The PDK used here is IHP SG13G2 with a modified .lib file: the timing, capacitance and power values were changed, while the .lef, .gds and wire RC files are unchanged. All results below are for the modified .lib, and differ from what the original PDK gives.

`config.mk`:
```
export PLATFORM = ihp-sg13g2
export DESIGN_NAME = mining_job_ctrl
export DESIGN_NICKNAME = d
export VERILOG_FILES = /design/src/rtl/mining_job_ctrl.sv
export SDC_FILE = /design/constraint.sdc
export NUM_CORES = 1
export LEC_CHECK = 0
export ABC_AREA = 1
export BUFFER_PORTS_ARGS = -buffer_cell sg13g2_buf_2
export CAP_MARGIN = 0
export CORE_ASPECT_RATIO = 0.75
export CORE_MARGIN = 35
export CORE_UTILIZATION = 48
export DETAILED_ROUTE_END_ITERATION = 8
export LIB_FILES = /design/modified/sg13g2_stdcell_typ_1p20V_25C.lib
export PLACE_DENSITY = 0.91
export SLEW_MARGIN = 25
export SYNTH_ARGS = -nofsm -noshare
export SYNTH_HDL_FRONTEND = slang
export SYNTH_SLANG_ARGS = --single-unit
```
`constraint.sdc`:
```
create_clock -name clk -period 1.3 [get_ports clk]
set_clock_uncertainty 0.05 [all_clocks]
set_input_delay 0 -clock clk [delete_from_list [all_inputs] [get_ports clk]]
set_output_delay 0 -clock clk [all_outputs]
set_load 0.005 [all_outputs]
```
`src/rtl/mining_job_ctrl.sv`:
```
// -----------------------------------------------------------------------------
// mining_job_ctrl
//
// Job controller in front of the sha256_top nonce-search core. It takes work
// units from the host-link receiver, holds midstate/data2 stable for the core,
// issues a fixed-length start pulse, then follows the run through to either a
// golden nonce (offered with a valid/ready handshake), an exhausted pulse, or
// an arm_error pulse when the core never goes busy. New work accepted while the
// core is running preempts the current job.
//
// Ports
//   clk, rst          : single clock, asynchronous active-low reset
//   work_*            : work unit offer (valid/ready) from the host-link receiver
//   midstate, data2   : registered work unit driven to the core
//   start_mining      : start request to the core (held START_HOLD cycles)
//   miner_busy        : core searching
//   got_ticket        : core found a ticket (held until the next start)
//   golden_nonce      : nonce from the core, valid while got_ticket is high
//   nonce_valid/ready : result handshake to the host-link transmitter
//   nonce_out         : captured golden nonce
//   exhausted         : one-cycle pulse, run ended without a ticket
//   arm_error         : one-cycle pulse, core never went busy
//   ticket_count      : number of results delivered (wraps)
// -----------------------------------------------------------------------------
module mining_job_ctrl #(
  parameter int unsigned SETTLE_CYCLES = 4,
  parameter int unsigned START_HOLD    = 4,
  parameter int unsigned ARM_TIMEOUT   = 16,
  parameter int unsigned DRAIN_CYCLES  = 8
) (
  input  logic          clk,
  input  logic          rst,
  input  logic          work_valid,
  input  logic [255:0]  work_midstate,
  input  logic [95:0]   work_data2,
  output logic          work_ready,
  output logic [255:0]  midstate,
  output logic [95:0]   data2,
  output logic          start_mining,
  input  logic          miner_busy,
  input  logic          got_ticket,
  input  logic [31:0]   golden_nonce,
  output logic          nonce_valid,
  output logic [31:0]   nonce_out,
  input  logic          nonce_ready,
  output logic          exhausted,
  output logic          arm_error,
  output logic [15:0]   ticket_count
);

  localparam logic [2:0] IDLE   = 3'd0;
  localparam logic [2:0] LOAD   = 3'd1;
  localparam logic [2:0] START  = 3'd2;
  localparam logic [2:0] ARM    = 3'd3;
  localparam logic [2:0] RUN    = 3'd4;
  localparam logic [2:0] DRAIN  = 3'd5;
  localparam logic [2:0] REPORT = 3'd6;

  // Reload values for the shared down-counter; each timed state lasts
  // exactly N cycles because the counter runs N-1 down to 0.
  localparam logic [7:0] SETTLE_LOAD = 8'(SETTLE_CYCLES - 1);
  localparam logic [7:0] START_LOAD  = 8'(START_HOLD - 1);
  localparam logic [7:0] ARM_LOAD    = 8'(ARM_TIMEOUT - 1);
  localparam logic [7:0] DRAIN_LOAD  = 8'(DRAIN_CYCLES - 1);

  logic [2:0]   state_q,        state_d;
  logic [7:0]   cnt_q,          cnt_d;
  logic [255:0] midstate_q,     midstate_d;
  logic [95:0]  data2_q,        data2_d;
  logic         start_mining_q, start_mining_d;
  logic         nonce_valid_q,  nonce_valid_d;
  logic [31:0]  nonce_out_q,    nonce_out_d;
  logic         exhausted_q,    exhausted_d;
  logic         arm_error_q,    arm_error_d;
  logic [15:0]  ticket_count_q, ticket_count_d;
  logic         accept;

  // Work is only taken while idle or while the core is running (preempt).
  assign work_ready = (state_q == IDLE) || (state_q == RUN);
  assign accept     = work_valid & work_ready;

  // Next-state and datapath logic for the job FSM.
  always_comb begin
    state_d        = state_q;
    cnt_d          = cnt_q;
    midstate_d     = midstate_q;
    data2_d        = data2_q;
    start_mining_d = start_mining_q;
    nonce_valid_d  = nonce_valid_q;
    nonce_out_d    = nonce_out_q;
    exhausted_d    = 1'b0;
    arm_error_d    = 1'b0;
    ticket_count_d = ticket_count_q;

    case (state_q)
      IDLE: begin
        if (accept) begin
          midstate_d = work_midstate;
          data2_d    = work_data2;
          cnt_d      = SETTLE_LOAD;
          state_d    = LOAD;
        end else begin
          state_d = IDLE;
        end
      end

      LOAD: begin
        if (cnt_q == 8'd0) begin
          cnt_d          = START_LOAD;
          start_mining_d = 1'b1;
          state_d        = START;
        end else begin
          cnt_d = cnt_q - 8'd1;
        end
      end

      START: begin
        if (cnt_q == 8'd0) begin
          start_mining_d = 1'b0;
          cnt_d          = ARM_LOAD;
          state_d        = ARM;
        end else begin
          cnt_d = cnt_q - 8'd1;
        end
      end

      // A ticket still raised from a previous job is ignored here.
      ARM: begin
        if (miner_busy) begin
          state_d = RUN;
        end else if (cnt_q == 8'd0) begin
          arm_error_d = 1'b1;
          state_d     = IDLE;
        end else begin
          cnt_d = cnt_q - 8'd1;
        end
      end

      // Preempt beats a ticket; a ticket beats busy falling in the same cycle.
      RUN: begin
        if (accept) begin
          midstate_d = work_midstate;
          data2_d    = work_data2;
          cnt_d      = SETTLE_LOAD;
          state_d    = LOAD;
        end else if (got_ticket) begin
          nonce_out_d   = golden_nonce;
          nonce_valid_d = 1'b1;
          state_d       = REPORT;
        end else if (!miner_busy) begin
          cnt_d   = DRAIN_LOAD;
          state_d = DRAIN;
        end else begin
          state_d = RUN;
        end
      end

      // The core drops busy a few cycles before got_ticket rises, so keep
      // watching for a ticket for a short window.
      DRAIN: begin
        if (got_ticket) begin
          nonce_out_d   = golden_nonce;
          nonce_valid_d = 1'b1;
          state_d       = REPORT;
        end else if (cnt_q == 8'd0) begin
          exhausted_d = 1'b1;
          state_d     = IDLE;
        end else begin
          cnt_d = cnt_q - 8'd1;
        end
      end

      REPORT: begin
        if (nonce_ready) begin
          nonce_valid_d  = 1'b0;
          ticket_count_d = ticket_count_q + 16'd1;
          state_d        = IDLE;
        end else begin
          state_d = REPORT;
        end
      end

      default: begin
        state_d        = IDLE;
        cnt_d          = 8'd0;
        start_mining_d = 1'b0;
        nonce_valid_d  = 1'b0;
      end
    endcase
  end

  // State and output registers; reset clears everything, including the
  // start request, without waiting for a clock edge.
  always_ff @(posedge clk or negedge rst) begin
    if (!rst) begin
      state_q        <= IDLE;
      cnt_q          <= 8'd0;
      midstate_q     <= 256'd0;
      data2_q        <= 96'd0;
      start_mining_q <= 1'b0;
      nonce_valid_q  <= 1'b0;
      nonce_out_q    <= 32'd0;
      exhausted_q    <= 1'b0;
      arm_error_q    <= 1'b0;
      ticket_count_q <= 16'd0;
    end else begin
      state_q        <= state_d;
      cnt_q          <= cnt_d;
      midstate_q     <= midstate_d;
      data2_q        <= data2_d;
      start_mining_q <= start_mining_d;
      nonce_valid_q  <= nonce_valid_d;
      nonce_out_q    <= nonce_out_d;
      exhausted_q    <= exhausted_d;
      arm_error_q    <= arm_error_d;
      ticket_count_q <= ticket_count_d;
    end
  end

  assign midstate     = midstate_q;
  assign data2        = data2_q;
  assign start_mining = start_mining_q;
  assign nonce_valid  = nonce_valid_q;
  assign nonce_out    = nonce_out_q;
  assign exhausted    = exhausted_q;
  assign arm_error    = arm_error_q;
  assign ticket_count = ticket_count_q;

endmodule

```
`ihp-sg13g2_excerpts/config.mk`:
```
# Some lines of ihp-sg13g2/config.mk
# The design's config.mk overrides what is set with ?=.
export DONT_USE_CELLS += \
sg13g2_lgcp_1 \
sg13g2_sighold \
sg13g2_slgcp_1 \
sg13g2_dfrbp_2
export MIN_ROUTING_LAYER    ?= Metal2
export MAX_ROUTING_LAYER    ?= Metal5
```
`ihp-sg13g2_excerpts/tech.lef`:
```
# Some lines of ihp-sg13g2/lef/sg13g2_tech.lef
LAYER Metal1
  TYPE ROUTING ;
  DIRECTION HORIZONTAL ;
  PITCH 0.42 ;
  WIDTH 0.16 ;
END Metal1
LAYER Metal2
  TYPE ROUTING ;
  DIRECTION VERTICAL ;
  PITCH 0.48 ;
  WIDTH 0.20 ;
END Metal2
LAYER Metal3
  TYPE ROUTING ;
  DIRECTION HORIZONTAL ;
  PITCH 0.42 ;
  WIDTH 0.20 ;
END Metal3
LAYER Metal4
  TYPE ROUTING ;
  DIRECTION VERTICAL ;
  PITCH 0.48 ;
  WIDTH 0.20 ;
END Metal4
LAYER Metal5
  TYPE ROUTING ;
  DIRECTION HORIZONTAL ;
  PITCH 0.42 ;
  WIDTH 0.20 ;
END Metal5
# Some lines of ihp-sg13g2/lef/sg13g2_stdcell.lef
SITE CoreSite
  CLASS CORE ;
  SIZE 0.48 BY 3.78 ;
END CoreSite
```
`ihp-sg13g2_excerpts/setRC.tcl`:
```
# Some lines of ihp-sg13g2/setRC.tcl
# Resistance in kohm and capacitance in pF, per um of wire. Final timing uses extracted values instead.
set_layer_rc -layer Metal2 -resistance 2.53519E-03 -capacitance 1.69121E-04
set_layer_rc -layer Metal3 -resistance 1.54329E-03 -capacitance 1.82832E-04
set_layer_rc -layer Metal4 -resistance 6.31424E-04 -capacitance 1.66454E-04
set_layer_rc -layer Metal5 -resistance 6.84051E-04 -capacitance 8.57431E-05
set_wire_rc -signal -resistance 2.07259E-03 -capacitance 1.73072E-04
set_wire_rc -clock -resistance 2.48603E-03 -capacitance 1.44812E-04
```
`ihp-sg13g2_excerpts/modified/cells.lib`:
```
/* modified .lib (not the original values) */
/* An excerpt, not the whole library; the values are the modified ones that the flow read. Cells:
   for some kinds of gate, the type with the most total area after synthesis of run 1. It also
   covers part of the worst setup path after synthesis of run 1. Some of that path's arcs have their
   delay table, with only the index points near the path's slews and loads. Of an arc's conditions,
   only those that set its delay on the path are kept. The other tables are samples, cut to their
   first index points. Everything else is left out. */
/* /design/modified/sg13g2_stdcell_typ_1p20V_25C.lib (modified) */
library (sg13g2_stdcell_typ_1p20V_25C) {
  delay_model : table_lookup;
  capacitive_load_unit (1,pf);
  leakage_power_unit : "1pW";
  time_unit : "1ns";
  voltage_unit : "1V";
  nom_voltage : 1.2;
  power_lut_template (POWER_7x7ds1) {
    variable_1 : input_transition_time;
    variable_2 : total_output_net_capacitance;
  }
  lu_table_template (TIMING_DELAY_7x7ds1) {
    variable_1 : input_net_transition;
    variable_2 : total_output_net_capacitance;
  }
  power_lut_template (passive_POWER_7x1ds1) {
    variable_1 : input_transition_time;
  }
  cell (sg13g2_a21oi_1) {
    area : 9.072;
    cell_leakage_power : 100.74;
    pin (Y) {
      direction : "output";
      function : "!((A1*A2)+B1)";
      timing () {
        related_pin : "B1";
        timing_sense : negative_unate;
        timing_type : combinational;
        when : "(A1 * !A2)";
        cell_rise (TIMING_DELAY_7x7ds1) {
          index_1 ("0.0186, 0.0966, 0.174");
          index_2 ("0.001, 0.0234");
          values ( \
            "0.0314188, 0.126296", \
            "0.0507467, 0.151314", \
            "0.0625246, 0.175173" \
          );
        }
      }
    }
    pin (A1) {
      direction : "input";
      capacitance : 0.0036167;
    }
    pin (A2) {
      direction : "input";
      capacitance : 0.00365939;
    }
    pin (B1) {
      direction : "input";
      capacitance : 0.00345395;
    }
  }
  cell (sg13g2_and2_1) {
    area : 9.072;
    cell_leakage_power : 173.389;
    pin (X) {
      direction : "output";
      function : "(A*B)";
      timing () {
        related_pin : "A";
        timing_sense : positive_unate;
        timing_type : combinational;
        cell_rise (TIMING_DELAY_7x7ds1) {
          index_1 ("0.0186, 0.0966, 0.174");
          index_2 ("0.001, 0.0234");
          values ( \
            "0.0331487, 0.067541", \
            "0.0492436, 0.0841225", \
            "0.0598055, 0.0950975" \
          );
        }
      }
    }
    pin (A) {
      direction : "input";
      capacitance : 0.0030765;
    }
    pin (B) {
      direction : "input";
      capacitance : 0.00306871;
    }
  }
  cell (sg13g2_buf_2) {
    area : 9.072;
    cell_leakage_power : 225.116;
    pin (X) {
      direction : "output";
      function : "A";
      internal_power () {
        related_pin : "A";
        rise_power (POWER_7x7ds1) {
          index_1 ("0.0186, 0.0966");
          index_2 ("0.001, 0.0468");
          values ( \
            "0.00845079, 0.00930839", \
            "0.00822046, 0.00886043" \
          );
        }
      }
    }
    pin (A) {
      direction : "input";
      capacitance : 0.00301215;
    }
  }
  cell (sg13g2_buf_8) {
    area : 23.5872;
    pin (X) {
      direction : "output";
      function : "A";
      timing () {
        related_pin : "A";
        timing_sense : positive_unate;
        timing_type : combinational;
        cell_fall (TIMING_DELAY_7x7ds1) {
          index_1 ("0.0186, 0.0966, 0.174");
          index_2 ("0.001, 0.1872");
          values ( \
            "0.0416069, 0.0848654", \
            "0.0661307, 0.110188", \
            "0.0824584, 0.127944" \
          );
        }
      }
    }
    pin (A) {
      direction : "input";
      capacitance : 0.00985065;
    }
  }
  cell (sg13g2_dfrbpq_1) {
    area : 48.9888;
    cell_leakage_power : 372.677;
    pin (Q) {
      direction : "output";
      function : "IQ";
      timing () {
        related_pin : "CLK";
        timing_sense : non_unate;
        timing_type : rising_edge;
        cell_fall (TIMING_DELAY_7x7ds1) {
          index_1 ("0.0186, 0.0966");
          index_2 ("0.001, 0.0234");
          values ( \
            "0.143485, 0.19448", \
            "0.178461, 0.229573" \
          );
        }
      }
    }
    pin (CLK) {
      direction : "input";
      capacitance : 0.00304665;
      internal_power () {
        rise_power (passive_POWER_7x1ds1) {
          index_1 ("0.0186, 0.0966, 0.174");
          values ( \
            "0.0114887, 0.0110869, 0.0111144" \
          );
        }
      }
    }
    pin (D) {
      direction : "input";
      capacitance : 0.00156158;
    }
    pin (RESET_B) {
      direction : "input";
      capacitance : 0.00559533;
    }
    ff (IQ,IQN) {
      clear : "RESET_B'";
      clocked_on : "CLK";
      next_state : "D";
    }
  }
  cell (sg13g2_inv_1) {
    area : 5.4432;
    cell_leakage_power : 55.4428;
    pin (Y) {
      direction : "output";
      function : "!(A)";
      timing () {
        related_pin : "A";
        timing_sense : negative_unate;
        timing_type : combinational;
        cell_rise (TIMING_DELAY_7x7ds1) {
          index_1 ("0.0186, 0.0966, 0.174");
          index_2 ("0.001, 0.0234");
          values ( \
            "0.0150122, 0.0619747", \
            "0.0290784, 0.0929867", \
            "0.0361053, 0.117552" \
          );
        }
      }
    }
    pin (A) {
      direction : "input";
      capacitance : 0.0031542;
    }
  }
  cell (sg13g2_mux2_1) {
    area : 18.144;
    cell_leakage_power : 352.265;
    pin (X) {
      direction : "output";
      function : "(!S*A0)+(S*A1)";
      timing () {
        related_pin : "S";
        timing_sense : negative_unate;
        timing_type : combinational;
        when : "(A0 * !A1)";
        cell_fall (TIMING_DELAY_7x7ds1) {
          index_1 ("0.0186, 0.0966, 0.174");
          index_2 ("0.001, 0.0234");
          values ( \
            "0.0803921, 0.118717", \
            "0.0997554, 0.138038", \
            "0.112094, 0.150309" \
          );
        }
      }
      internal_power () {
        related_pin : "S";
        rise_power (POWER_7x7ds1) {
          index_1 ("0.0186, 0.0966");
          index_2 ("0.001, 0.0234, 0.039");
          values ( \
            "0.0116183, 0.0121054, 0.0121406", \
            "0.0115014, 0.0119638, 0.0120386" \
          );
        }
      }
    }
    pin (A0) {
      direction : "input";
      capacitance : 0.00266933;
    }
    pin (A1) {
      direction : "input";
      capacitance : 0.00276923;
    }
    pin (S) {
      direction : "input";
      capacitance : 0.0048483;
    }
  }
  cell (sg13g2_nand2_1) {
    area : 7.2576;
    cell_leakage_power : 61.7467;
    pin (Y) {
      direction : "output";
      function : "!(A*B)";
    }
    pin (A) {
      direction : "input";
      capacitance : 0.00277049;
    }
    pin (B) {
      direction : "input";
      capacitance : 0.002859;
    }
  }
  cell (sg13g2_nand2_2) {
    area : 10.8864;
    pin (Y) {
      direction : "output";
      function : "!(A*B)";
      timing () {
        related_pin : "A";
        timing_sense : negative_unate;
        timing_type : combinational;
        cell_rise (TIMING_DELAY_7x7ds1) {
          index_1 ("0.0186, 0.0966, 0.174");
          index_2 ("0.001, 0.0468");
          values ( \
            "0.0128802, 0.0546167", \
            "0.0245523, 0.0814918", \
            "0.030192, 0.102667" \
          );
        }
      }
    }
    pin (A) {
      direction : "input";
      capacitance : 0.00536796;
    }
    pin (B) {
      direction : "input";
      capacitance : 0.0054846;
    }
  }
  cell (sg13g2_nand2b_2) {
    area : 14.5152;
    pin (Y) {
      direction : "output";
      function : "!(!A_N*B)";
      timing () {
        related_pin : "B";
        timing_sense : negative_unate;
        timing_type : combinational;
        cell_fall (TIMING_DELAY_7x7ds1) {
          index_1 ("0.0186, 0.0966, 0.174");
          index_2 ("0.001, 0.0468");
          values ( \
            "0.0173228, 0.0813305", \
            "0.0305855, 0.107337", \
            "0.0379533, 0.129941" \
          );
        }
      }
    }
    pin (A_N) {
      direction : "input";
      capacitance : 0.00211169;
    }
    pin (B) {
      direction : "input";
      capacitance : 0.00539103;
    }
  }
  cell (sg13g2_nor2_1) {
    area : 7.2576;
    cell_leakage_power : 66.3388;
    pin (Y) {
      direction : "output";
      function : "!(A+B)";
    }
    pin (A) {
      direction : "input";
      capacitance : 0.00325353;
    }
    pin (B) {
      direction : "input";
      capacitance : 0.00312339;
    }
  }
  cell (sg13g2_nor2_2) {
    area : 10.8864;
    pin (Y) {
      direction : "output";
      function : "!(A+B)";
      timing () {
        related_pin : "B";
        timing_sense : negative_unate;
        timing_type : combinational;
        cell_rise (TIMING_DELAY_7x7ds1) {
          index_1 ("0.0186, 0.0966");
          index_2 ("0.001, 0.0234");
          values ( \
            "0.027023, 0.086406", \
            "0.0448789, 0.115921" \
          );
        }
      }
    }
    pin (A) {
      direction : "input";
      capacitance : 0.00620955;
    }
    pin (B) {
      direction : "input";
      capacitance : 0.00599662;
    }
  }
  cell (sg13g2_o21ai_1) {
    area : 9.072;
    cell_leakage_power : 97.5128;
    pin (Y) {
      direction : "output";
      function : "!((A1+A2)*B1)";
      timing () {
        related_pin : "A1";
        timing_sense : negative_unate;
        timing_type : combinational;
        cell_rise (TIMING_DELAY_7x7ds1) {
          index_1 ("0.0186, 0.0966");
          index_2 ("0.001, 0.0234");
          values ( \
            "0.0454522, 0.152066", \
            "0.0648368, 0.174102" \
          );
        }
      }
    }
    pin (A1) {
      direction : "input";
      capacitance : 0.00431558;
    }
    pin (A2) {
      direction : "input";
      capacitance : 0.00427597;
    }
    pin (B1) {
      direction : "input";
      capacitance : 0.00410833;
    }
  }
  cell (sg13g2_xnor2_1) {
    area : 14.5152;
    cell_leakage_power : 138.285;
    pin (Y) {
      direction : "output";
      function : "!(A^B)";
      timing () {
        related_pin : "A";
        timing_sense : non_unate;
        timing_type : combinational;
        cell_rise (TIMING_DELAY_7x7ds1) {
          index_1 ("0.0186, 0.0966");
          index_2 ("0.001, 0.0234");
          values ( \
            "0.0331816, 0.113713", \
            "0.0499821, 0.133336" \
          );
        }
      }
    }
    pin (A) {
      direction : "input";
      capacitance : 0.00764563;
    }
    pin (B) {
      direction : "input";
      capacitance : 0.0069201;
    }
  }
}
```
# results with the modified .lib
* Word level (Yosys, flattened, before mapping) *
Index checks and enable logic that the tools add are counted.

operators by class
  $add $sub $neg = 2
  equal/unequal tests = 15
  reductions and logical operators = 14
  muxes and demuxes = 36
  bitwise gates (word level) = 4

operator list
  operator                                          number
  2-to-1 mux 8 bit                                  9
  2-to-1 mux 32 bit                                 2
  case mux 32 bit (2 select lines)                  1
  case mux 8 bit (7 select lines)                   1
  2-to-1 mux 3 bit                                  7
  case mux 3 bit (7 select lines)                   1
  adder 16 x 1 -> 16 bit, second input constant     1
  != test 2 bit, second input constant              7
  2-to-1 mux 1 bit                                  12
  == test 3 bit, second input constant              3
  zero test 8 bit                                   1
  AND reduction 2 bit                               4
  subtractor 8 x 1 -> 8 bit, second input constant  1
  == test 3 x 2 -> 1 bit, second input constant     2
  != test 3 bit, second input constant              2
  AND reduction 3 bit                               2
  AND reduction 6 bit                               1
  OR reduction 5 bit                                1
  case mux 1 bit (4 select lines)                   1
  OR reduction 4 bit                                1
  == test 3 x 1 -> 1 bit, second input constant     1
  zero test 3 bit                                   1
  NOT 1 bit                                         3
  case mux 1 bit (3 select lines)                   1
  other kinds (5)                                   5

storage, ports and cells
  output and inout port bits = 405
  word-level logic and storage cells = 81
  bits of input ports = 390
  register bits after elaboration = 415

* Logic depth before layout (Yosys ltp) *
Gate-level depths: netlist of run 1.

  depth after elaboration = 5
  mapped depth = 14
  depth with buffers taken out = 12

* Worst setup path after synthesis of run 1 *
Ideal clock, no wire load.

  path type = register -> register
  start point = reg cnt_q[0]
  end point = reg start_mining_q (netlist: start_mining)
  data required time = 1.141 ns
  slack = 0.338 ns
  arrival time = 0.803 ns
  setup time = 0.109 ns
  period minus slack after synthesis = 0.962 ns
  buffers on the path = 1
  stages on the path, launching flop included = 12
  cell sequence = dfrbpq_1 nor2_2 nand2_2 nor2_2 nand3_1 nor2_2 nand2_2 buf_8 nand2_2 nand2b_2 a21oi_1 mux2_1

between the ends
  longest elaborated chain between the ends = 3
  elaborated cells between the ends (all ways) = 4
  those cells by class = eq/ne (2); reduce/logical (2)

ends and longest elaborated chain
  element                                   RTL line  text
  start, declared                           67        logic [7:0] cnt_q, cnt_d;
  start signal, assigned                    208       cnt_q <= cnt_d;
  zero test 8 bit (*)                       108, 118
  != test 2 bit (no source line)            -
  AND reduction 3 bit (no source line) (*)  -
  end signal, assigned                      211       start_mining_q <= start_mining_d;
  end, declared                             70        logic start_mining_q, start_mining_d;

Every way passes the cells marked *; elsewhere a longest branch is shown, timed or not.
A chain may end at the register's enable or synchronous reset.

* Worst setup path after layout of run 1 *
  start point = reg ticket_count_q[1] (netlist: ticket_count[1])
  end point = reg ticket_count_q[13] (netlist: ticket_count[13])

between the ends
  longest elaborated chain between the ends = 1

ends and longest elaborated chain
  element                 RTL line  text
  start, declared         75        logic [15:0] ticket_count_q, ticket_count_d;
  start signal, assigned  216       ticket_count_q <= ticket_count_d;
  adder 16 x 1 -> 16 bit  176       ticket_count_d = ticket_count_q + 16'd1;

Every way passes these cells.

* The excerpt's cells in the synthesized netlist of run 1 *
cells by type
  cell type                      number  total area (sq um)
  dfrbpq_1                       415     20330.4
  mux2_1                         385     6985.4
  buf_2                          33      299.4
  nand2_1                        28      203.2
  xnor2_1                        14      203.2
  inv_1                          19      103.4
  o21ai_1                        11      99.8
  nor2_1                         11      79.8
  nand2_2                        7       76.2
  buf_8                          3       70.8
  and2_1                         7       63.5
  nor2_2                         4       43.5
  a21oi_1                        4       36.3
  nand2b_2                       1       14.5
  types not in the excerpt (14)  63      691.2
  total                          1005    29300.7

* Cell delays on the worst setup path before layout of run 1 *
Ideal clock, no wire load.

launch
  path type = register -> register
  launch clock arrival = 0.0000 ns

arcs
  cell type  timing arc  edge in and out  input transition (ns)  output load (pF)  cell delay (ns)  output arrival (ns)
  dfrbpq_1   CLK->Q      rise->fall       0.0000                 0.0199            0.1782           0.1782
  nor2_2     A->Y        fall->rise       0.0639                 0.0124            0.0776           0.2558
  nand2_2    A->Y        rise->fall       0.0639                 0.0127            0.0433           0.2991
  nor2_2     B->Y        fall->rise       0.0358                 0.0126            0.0629           0.3620
  nand3_1    A->Y        rise->fall       0.0625                 0.0127            0.0837           0.4457
  nor2_2     B->Y        fall->rise       0.0826                 0.0124            0.0768           0.5225
  nand2_2    A->Y        rise->fall       0.0678                 0.0097            0.0394           0.5619
  buf_8      A->X        fall->fall       0.0311                 0.0394            0.0545           0.6164
  nand2_2    A->Y        fall->rise       0.0202                 0.0084            0.0200           0.6363
  nand2b_2   B->Y        rise->fall       0.0200                 0.0086            0.0283           0.6646
  a21oi_1    B1->Y       fall->rise       0.0263                 0.0049            0.0499           0.7145
  mux2_1     S->X        rise->fall       0.0489                 0.0016            0.0889           0.8034

at the end point
  arrival time = 0.8034 ns
  data required time = 1.1410 ns
  slack = 0.3376 ns

# results with the modified .lib
==> results.py, run 1 <==
metrics = {
    "logic_synthesis": {
        "yosysUniqueCellTypes": 28,
        "synthesis.nets": 1395,
        "syn_area_per_cell_um2": 29.2,
        "syn-cell-area_um2": 29300,
        "sequential_area_share_after_synthesis": 0.694,
        "synth.ff_latch_count": 415,
        "yosys_warnings": 1,
        "synth_cells": 1005,
    },
    "place": {
        "placement.setup.worst_slack_ns": 0.185,
        "placer_congestion_estimate": 0.674,
        "hpwlAfterDp_um": 86500,
        "portBuffers": 794,
    },
    "finish": {
        "fillers": 1579,
        "drive_gt1_frac": 0.382,
        "syn_to_layout_area_delta_pct": 58.8,
        "final_nets": 2748,
        "antenna_cells": 0,
    },
    "floorplan": {
        "fp.dieW_um": 355,
        "core_region_area_um2": 59300,
        "tap-cell-count": 0,
        "floorplan.die_area_um2": 101000,
        "number_of_rows_created_at_floorplan": 55,
        "initial_utilization": 0.494,
        "num_io_pins": 795,
        "die_height_um": 284,
    },
    "sta": {
        "setup_tns_ns": 0,
        "min_period_over_period": 0.950,
        "worst-slew-pin-transition_ns": 0.272,
        "timing.slew.headroom": 0.891,
        "timing.final.hold_violations": 0,
        "finalCriticalPeriod_ns": 1.23,
        "setup_viol": 0,
        "max_clock_freq_mhz": 810,
        "timing.final.ws_setup_ns": 0.0656,
        "timing_max_transition_violations_final": 0,
        "drv_fanout": 0,
        "grt_setup_unrepaired": "no",
    },
    "global_routing": {
        "grt_overflow_total": 0,
        "grt_usage": 0.171,
        "maximum_number_of_pins_on_one_net_before_global_route_repair": 9,
        "via_count_of_the_first_global_routing_pass": 16600,
        "grt_first_pass_wirelength_um": 183000,
        "antenna_violations_before_repair": 0,
    },
    "min_path": {
        "hold-path-cell-count": 3,
        "hold_class": "in2reg",
        "hold_path.startpoint": "work_midstate[54]",
        "hold_end": "midstate[54]",
    },
    "clock_tree": {
        "cts_num_sinks": 415,
        "htree_levels": 3,
        "cts-buffers-inserted": 61,
        "post_cts.resized_instances": 0,
        "clockRootBuffer": "buf_16",
        "post-cts-setup-buffer-count": 0,
        "clockBufferDepth": 3,
        "tritoncts": "done",
        "clk_transition_reported_paths_ns": 0.02,
        "clk_latency_worst_skew_pair_ns": 0.19,
    },
    "worst_setup_path": {
        "start_kind": "register",
        "timing.critical_path.slowest_cell_delay_ns": 0.24,
        "path_max_fanout": 4,
        "setup_slack_of_the_most_critical_reg_to_reg_path_ns": 0.07,
        "critical_path.slowest_cell": "dfrbpq_1",
        "rr_startpoint": "ticket_count[1]",
        "cell_chain_of_the_critical_path": "and2_1 > and3_1 > nand4_1 > nor2b_1 > nand4_1 > nor2b_1 > nand2_1 > xnor2_1",
        "critical_path_required_ns": 1.32,
        "worstRegToRegCells": 8,
        "critical_path_buf_inv_count": 0,
        "timing.setup.critical_path_class": "reg2reg",
        "arrival_ns": 1.26,
        "endpoint_type_of_the_worst_setup_path": "register",
        "critical_path.top_delay_family": "simple AND/OR/NAND/NOR gates",
        "worst_r2r_endpoint": "ticket_count[13]",
    },
    "power_and_ir_drop": {
        "power.static_leakage_nw": 1340,
        "power.density_nw_per_um2": 1250,
        "p_clk_frac": 0.187,
        "power.share.sequential": 0.520,
        "p_int_mw": 42.2,
        "p_sw_frac": 0.276,
        "power_switching_mw": 16.1,
        "vdd.ir_drop.worst_v": 0.0339,
        "power.combinational.fraction": 0.293,
        "fin_total_pwr_mw": 58.3,
    },
    "drt": {
        "wirelength_um": 139000,
        "drc": 0,
        "firstDrtPassIters": 5,
        "detailedRoute.firstIterationViolations": 1659,
        "routed-via-count": 16600,
        "drtAntennaViolNets": 0,
        "routed_wire_length_per_instance_um": 58.8,
        "post_drt_via_cell_ratio": 7.03,
    },
    "status": {
        "status": "finished, final reports clean",
    },
    "flow_run": {
        "max_cap_violations": 0,
    },
}
## registers in the layout (all words and copies together) (netlist names)
name and flops:
cnt_q 8, start_mining 1, ticket_count 16, nonce_out 32
exhausted 1, arm_error 1, data2 96, nonce_valid 1
state_q 3, midstate 256
## worst min-delay path, delay by kind of cell
| kind | cells | cell delay, ns |
|---|---|---|
| buffers and inverters | 2 | 0.27 |
| muxes | 1 | 0.04 |
## worst max path at each step
stage | start | endpoint | slack (ns) | depth (start not counted)
2_1_floorplan | cnt_q[0] | start_mining | 0.34 | 11
3_3_place_gp | cnt_q[0] | start_mining | 0.22 | 11
3_5_place_dp | cnt_q[0] | start_mining | 0.18 | 11
4_1_cts | state_q[0] | data2[60] | 0.12 | 7
5_1_grt | ticket_count[1] | ticket_count[13] | 0.02 | 8
6_report | ticket_count[1] | ticket_count[13] | 0.07 | 8
## power groups by stage
| stage | Sequential, mW | Combinational (mW) | Clock [mW] |
|---|---|---|---|
| 2_1_floorplan | 28.6 | 7.18 | 0 |
| 3_3_place_gp | 29.1 | 14.5 | 0 |
| 3_5_place_dp | 29.2 | 14.9 | 0 |
| 4_1_cts | 29.5 | 15.9 | 10.4 |
| 5_1_grt | 30.5 | 17.6 | 11.1 |
| 6_report | 30.3 | 17.1 | 10.9 |
## cells by family (layout without fill, tap and decap cells)
family,after synthesis,in the layout,share of synthesized area
xor gates and xnor gates,19,19,0.00941
buffers and inverters,73,1429,0.0238
DFF,415,415,0.694
and+or+nand+nor,96,96,0.0290
AOI/OAI and AO/OA,17,17,0.00545
muxes,385,385,0.238
## final cells by class
class                      instances  area [um^2]  share of cell area
clock buffer                      65         2950              0.0634
sequential                       415        20300               0.437
clock inverter                     1         5.44            0.000117
inverter                          23          147             0.00316
multi-input combinational        517         8270               0.178
timing repair buffer            1340        14800               0.319
## metrics by stage
stage	hold WS [ns]	cell area [um^2]	std cells	utilization
finish	0.135	46500	2361	0.785
floorplan	0.0373	29300	1005	-
global route	0.0758	46500	2361	0.785
global placement	0.0774	37200	1906	0.628
detailed placement	0.0781	37200	1906	0.628
CTS	0.0644	46500	2361	0.785
## cell usage in the layout (no fill, tap or decap), types with 13 or more instances in the layout
cell	count
inv_1	20
dlygate4sd3_1	389
dfrbpq_1	415
buf_1	130
nand3_1	13
buf_16	65
mux2_1	385
buf_2	815
nand2_1	28
xnor2_1	14
## what timing repair did
action,CTS,global route
hold buffers,389,0
endpoints found under the setup margin,0,0
endpoints found under the hold margin,397,0
## cells in the mapped netlist (all sizes together)
cell type    n  area (um^2)
nor2b        8         72.6
buf         50          552
nor2        15          123
and3         2         25.4
dfrbpq     415        20300
a21o         1         12.7
nor3         4         36.3
xor2         5         72.6
mux2       385         6990
nand3       13          118
inv         23          147
a22oi        1         10.8
a21oi        4         36.3
o21ai       11         99.8
nand4       10          109
xnor2       14          203
nand2b       2         23.6
and2         7         63.5
nand2       35          279
## routing by layer
metal   wire, um  vias to the layer above  track usage
Metal1         -                     6567            -
Metal5       764                        -      0.00238
Metal2     67300                     8680        0.415
Metal4     11600                       45       0.0227
Metal3     59100                     1305        0.262
(Power assumes the default switching activity.)
==> run 2, diff against run 1 <==
CORE_UTILIZATION = 52   (was 48)
PLACE_DENSITY = 0.95   (was 0.91)
clock period = 1.5 ns   (was 1.3 ns; I/O delays follow)
# results with the modified .lib
==> run 2 against run 1 <==
Compared with the run above: clock power is 17% lower; clock-buffer cell count unchanged; largest power group unchanged; global-route usage is 1.9 points higher; worst setup slack improved by 0.096 ns; utilization grew 5.8 points; design area is 0.71% lower; largest cell class unchanged.
==> results.py, run 2 (synthesis gave the netlist of run 1 again) <==
metrics = {
    "sta": {
        "timing_max_transition_violations_final": 0,
        "timing.slew.headroom": 0.844,
        "grt_setup_unrepaired": "no",
        "finalCriticalPeriod_ns": 1.34,
        "timing.final.hold_violations": 0,
        "worst-slew-pin-transition_ns": 0.391,
        "setup_tns_ns": 0,
        "min_period_over_period": 0.892,
        "max_clock_freq_mhz": 747,
        "drv_fanout": 0,
        "setup_viol": 0,
        "timing.hold.ws_ns": 0.0938,
    },
    "drt": {
        "firstDrtPassIters": 5,
        "metal4RoutedLength_um": 14800,
        "post_drt_via_cell_ratio": 7.33,
        "drtAntennaViolNets": 0,
        "wirelength_um": 145000,
        "metal3RoutedLength_um": 62600,
        "routed-via-count": 17200,
        "drc": 0,
        "routed_wire_length_per_instance_um": 61.8,
        "detailedRoute.firstIterationViolations": 1966,
        "detail_route.wirelength.metal2_um": 66900,
    },
    "clock_tree": {
        "post_cts.resized_instances": 0,
        "htree_levels": 3,
        "clk_latency_worst_skew_pair_ns": 0.22,
        "cts_num_sinks": 415,
        "clockBufferDepth": 3,
        "clk_transition_reported_paths_ns": 0.02,
        "clockRootBuffer": "buf_8",
        "post-cts-setup-buffer-count": 0,
        "cts-buffers-inserted": 61,
        "tritoncts": "done",
    },
    "worst_setup_path": {
        "path_max_fanout": 8,
        "start_kind": "register",
        "arrival_ns": 1.40,
        "critical_path_required_ns": 1.56,
        "timing.setup.critical_path_class": "reg2reg",
        "endpoint_type_of_the_worst_setup_path": "register",
    },
    "floorplan": {
        "fp.dieW_um": 344,
        "die_height_um": 276,
        "floorplan.die_area_um2": 94800,
        "tap-cell-count": 0,
        "initial_utilization": 0.535,
        "core_region_area_um2": 54800,
        "num_io_pins": 795,
        "number_of_rows_created_at_floorplan": 53,
    },
    "global_routing": {
        "antenna_violations_before_repair": 3,
        "maximum_number_of_pins_on_one_net_before_global_route_repair": 9,
        "grt_usage": 0.190,
        "grt_overflow_total": 0,
        "via_count_of_the_first_global_routing_pass": 16600,
        "grt_first_pass_wirelength_um": 189000,
    },
    "flow_run": {
        "max_cap_violations": 0,
    },
    "finish": {
        "syn_to_layout_area_delta_pct": 57.7,
        "number_of_flip_flops_under_the_largest_register_name": 256,
        "drive_gt1_frac": 0.378,
        "layout_commonest_cell": "buf_2",
        "most_used_cells_in_the_layout_excluding_fill_and_tap_cells": "buf_2 (804), dfrbpq_1 (415), dlygate4sd3_1 (389)",
        "final_nets": 2737,
    },
    "power_and_ir_drop": {
        "power.density_nw_per_um2": 1090,
        "p_clk_frac": 0.179,
        "p_sw_frac": 0.286,
        "vdd.ir_drop.worst_v": 0.0181,
        "power.combinational.fraction": 0.298,
        "power_switching_mw": 14.4,
        "p_int_mw": 36.1,
        "power.share.sequential": 0.523,
        "power.static_leakage_nw": 1130,
    },
    "place": {
        "placer_congestion_estimate": 0.692,
        "portBuffers": 794,
        "hpwlAfterDp_um": 89600,
    },
    "status": {
        "status": "finished, final reports clean",
    },
    "min_path": {
        "hold_class": "in2reg",
    },
}
run 2: cell types whose count changed in the layout (fill, tap and decap cells not counted):
cell       previous run  this run
buf_2               815       804
buf_16               65        56
buf_8                 5        12
buf_1               130       133
antennanp             0         1
buf_4                 1         0
run 2: power groups by stage:
stage / Clock [mW] / Sequential, mW / Combinational, mW
2_1_floorplan: 0 / 24.8 / 6.22
3_3_place_gp: 0 / 25.2 / 12.5
3_5_place_dp: 0 / 25.4 / 13.0
4_1_cts: 8.61 / 25.6 / 13.9
5_1_grt: 9.22 / 26.6 / 15.5
6_report: 9.04 / 26.5 / 15.0
run 2: through the flow:
stage | power, mW | utilization | instances | cell area, um^2 | setup WS, ns
after floorplan | 31.0 | - | 1005 | 29300 | 0.538
after global placement | 37.7 | 0.676 | 1895 | 37100 | 0.310
after detailed placement | 38.4 | 0.676 | 1895 | 37100 | 0.269
after CTS | 48.1 | 0.843 | 2350 | 46200 | 0.217
after global routing | 51.3 | 0.843 | 2351 | 46200 | 0.103
final | 50.6 | 0.843 | 2351 | 46200 | 0.161
run 2: worst paths after layout:
path	start	to	slack [ns]	cells past startpoint
worst max-delay path	state_q[0]	midstate[112]	0.16	8
worst min-delay path	work_midstate[195]	midstate[195]	0.09	3
worst max register to register	state_q[0]	midstate[112]	0.16	8
worst min register to register	cnt_q[2]	cnt_q[2]	0.20	2
max in group asynchronous	rst	midstate[215]	0.56	6
min in group asynchronous	rst	midstate[254]	0.21	2
run 2: timing repair:
item                                    in CTS  in global routing
endpoints found under the setup margin       0                  0
endpoints found under the hold margin      402                  0
hold buffers                               389                  0
run 2: cell type report:
type | instances | area (um^2)
multi-input cells | 517 | 8270
fillers | 1211 | 8620
repair buffers | 1329 | 14700
diodes | 1 | 5.44
clock buffers | 65 | 2750
inverters | 23 | 147
clock inverters | 1 | 5.44
flip-flops and latches | 415 | 20300
run 2: critical path, cell delays in order, from the launching register on:
cell and delay (ns):
dfrbpq_1 0.22, inv_2 0.07, nand2_2 0.05, nor2_1 0.19, buf_8 0.10, buf_2 0.09
buf_1 0.13, buf_1 0.18, mux2_1 0.13
run 2: per-layer routing:
metal   share of wire  vias to the layer above  track usage
Metal5         0.0068                        -      0.00281
Metal4           0.10                       90       0.0290
Metal3           0.43                     1658        0.295
Metal2           0.46                     8953        0.450
Metal1              -                     6542            -
==> run 3, diff against run 2 <==
CORE_UTILIZATION = 53   (was 52)
CTS_BUF_LIST = sg13g2_buf_4   (was default)
# results with the modified .lib
==> run 3 against run 2 <==
Compared with the run above: the run now ends with max-fanout violations unresolved; routed wire length grew 6.6%; worst setup slack worse by 0.11 ns; flip-flop and latch count is the same; largest cell class unchanged; largest power group unchanged.
==> results.py, run 3 (synthesis gave the netlist of run 1 again) <==
metrics = {
    "status": {
        "status": "complete, but fails checks",
        "violations_in_the_final_reports": "max-fanout violations",
    },
    "worst_setup_path": {
        "arrival_ns": 1.60,
        "start_kind": "register",
        "timing.setup.critical_path_class": "reg2reg",
        "path_max_fanout": 8,
        "endpoint_type_of_the_worst_setup_path": "register",
        "critical_path_required_ns": 1.65,
    },
    "floorplan": {
        "floorplan.die_area_um2": 93400,
        "core_region_area_um2": 54300,
        "die_height_um": 274,
        "tap-cell-count": 0,
        "initial_utilization": 0.539,
        "number_of_rows_created_at_floorplan": 53,
        "num_io_pins": 795,
        "fp.dieW_um": 342,
    },
    "sta": {
        "timing.hold.ws_ns": 0.0309,
        "timing.slew.headroom": 0.905,
        "max_clock_freq_mhz": 690,
        "worst-slew-pin-transition_ns": 0.238,
        "setup_tns_ns": 0,
        "grt_setup_unrepaired": "no",
        "setup_viol": 0,
        "finalCriticalPeriod_ns": 1.45,
        "min_period_over_period": 0.967,
        "timing.final.hold_violations": 0,
        "timing_max_transition_violations_final": 0,
        "drv_fanout": 1,
    },
    "drt": {
        "routed_wire_length_per_instance_um": 61.8,
        "detailedRoute.firstIterationViolations": 2434,
        "wirelength_um": 155000,
        "post_drt_via_cell_ratio": 7.36,
        "drtAntennaViolNets": 0,
        "routed-via-count": 18400,
        "firstDrtPassIters": 5,
        "drc": 0,
    },
    "clock_tree": {
        "clockRootBuffer": "buf_4",
        "cts-buffers-inserted": 77,
        "clockBufferDepth": 3,
        "htree_levels": 4,
        "clk_transition_reported_paths_ns": 0.04,
        "clk_latency_worst_skew_pair_ns": 0.30,
        "post_cts.resized_instances": 0,
        "cts_num_sinks": 415,
        "tritoncts": "done",
    },
    "place": {
        "hpwlAfterDp_um": 89200,
        "placedInstanceArea_um2": 37100,
        "placer_congestion_estimate": 0.669,
        "portBuffers": 794,
    },
    "finish": {
        "number_of_flip_flops_under_the_largest_register_name": 256,
        "layout_commonest_cell": "buf_2",
        "final_nets": 2854,
        "most_used_cells_in_the_layout_excluding_fill_and_tap_cells": "buf_2 (804), dlygate4sd3_1 (489), dfrbpq_1 (415)",
        "syn_to_layout_area_delta_pct": 58.7,
        "design_area_um2": 46500,
        "drive_gt1_frac": 0.366,
    },
    "global_routing": {
        "antenna_violations_before_repair": 3,
        "via_count_of_the_first_global_routing_pass": 16800,
        "grt_overflow_total": 0,
        "maximum_number_of_pins_on_one_net_before_global_route_repair": 17,
        "grt_first_pass_wirelength_um": 187000,
        "grt_usage": 0.189,
    },
    "power_and_ir_drop": {
        "power.static_leakage_nw": 1070,
        "vdd.ir_drop.worst_v": 0.0228,
        "power.density_nw_per_um2": 1020,
    },
    "min_path": {
        "hold_class": "in2reg",
    },
    "flow_run": {
        "max_cap_violations": 0,
    },
}
==> run 3: power breakdown <==
group | total (mW) | switching (mW) | internal, mW
combinational | 15.4 | 7.46 | 7.92
sequential | 26.6 | 3.47 | 23.1
clock | 5.34 | 3.48 | 1.86
total | 47.3 | 14.4 | 32.9
==> run 3: per-layer routing <==
metal	track usage	wire length, um
Metal3	0.281	60900
Metal2	0.450	68300
Metal4	0.0416	23200
Metal5	0.00261	2320
==> run 3: final timing paths <==
| kind | startpoint | end | slack, ns | depth (start not counted) |
|---|---|---|---|---|
| max in group asynchronous | rst | data2[1] | 0.54 | 6 |
| worst max register to register | state_q[0] | midstate[249] | 0.05 | 8 |
| min in group asynchronous | rst | midstate[117] | 0.21 | 3 |
| worst min register to register | midstate[102] | midstate[102] | 0.21 | 1 |
| worst max-delay path | state_q[0] | midstate[249] | 0.05 | 8 |
| worst min-delay path | work_midstate[43] | midstate[43] | 0.03 | 3 |
==> run 3: metrics by stage <==
step	worst slack, ns	std cells	util	power, mW
after global placement	0.278	1896	0.683	37.6
after floorplan	0.538	1005	-	31.0
after CTS	0.192	2410	0.828	43.9
after global routing	0.0240	2503	0.856	48.0
after detailed placement	0.248	1896	0.683	38.4
final	0.0502	2503	0.856	47.3
==> run 3: layout make-up <==
cell class	count	area, um^2
flip-flops and latches	415	20300
repair buffers	1430	16400
multi-input cells	517	8270
fillers	1227	7830
clock buffers	81	1180
clock inverters	35	212
inverters	23	147
diodes	2	10.9
==> run 3: what timing repair did <==
item,in CTS,in global routing
endpoints found under the hold margin,423,91
setup buffers,0,0
hold buffers,398,91
==> run 3: worst max-delay path, cell delays in order, from the launching register on <==
cell	delay (ns)
dfrbpq_1	0.24
inv_2	0.08
nand2_2	0.05
nor2_1	0.17
buf_8	0.10
buf_1	0.16
buf_1	0.17
buf_1	0.19
mux2_1	0.14
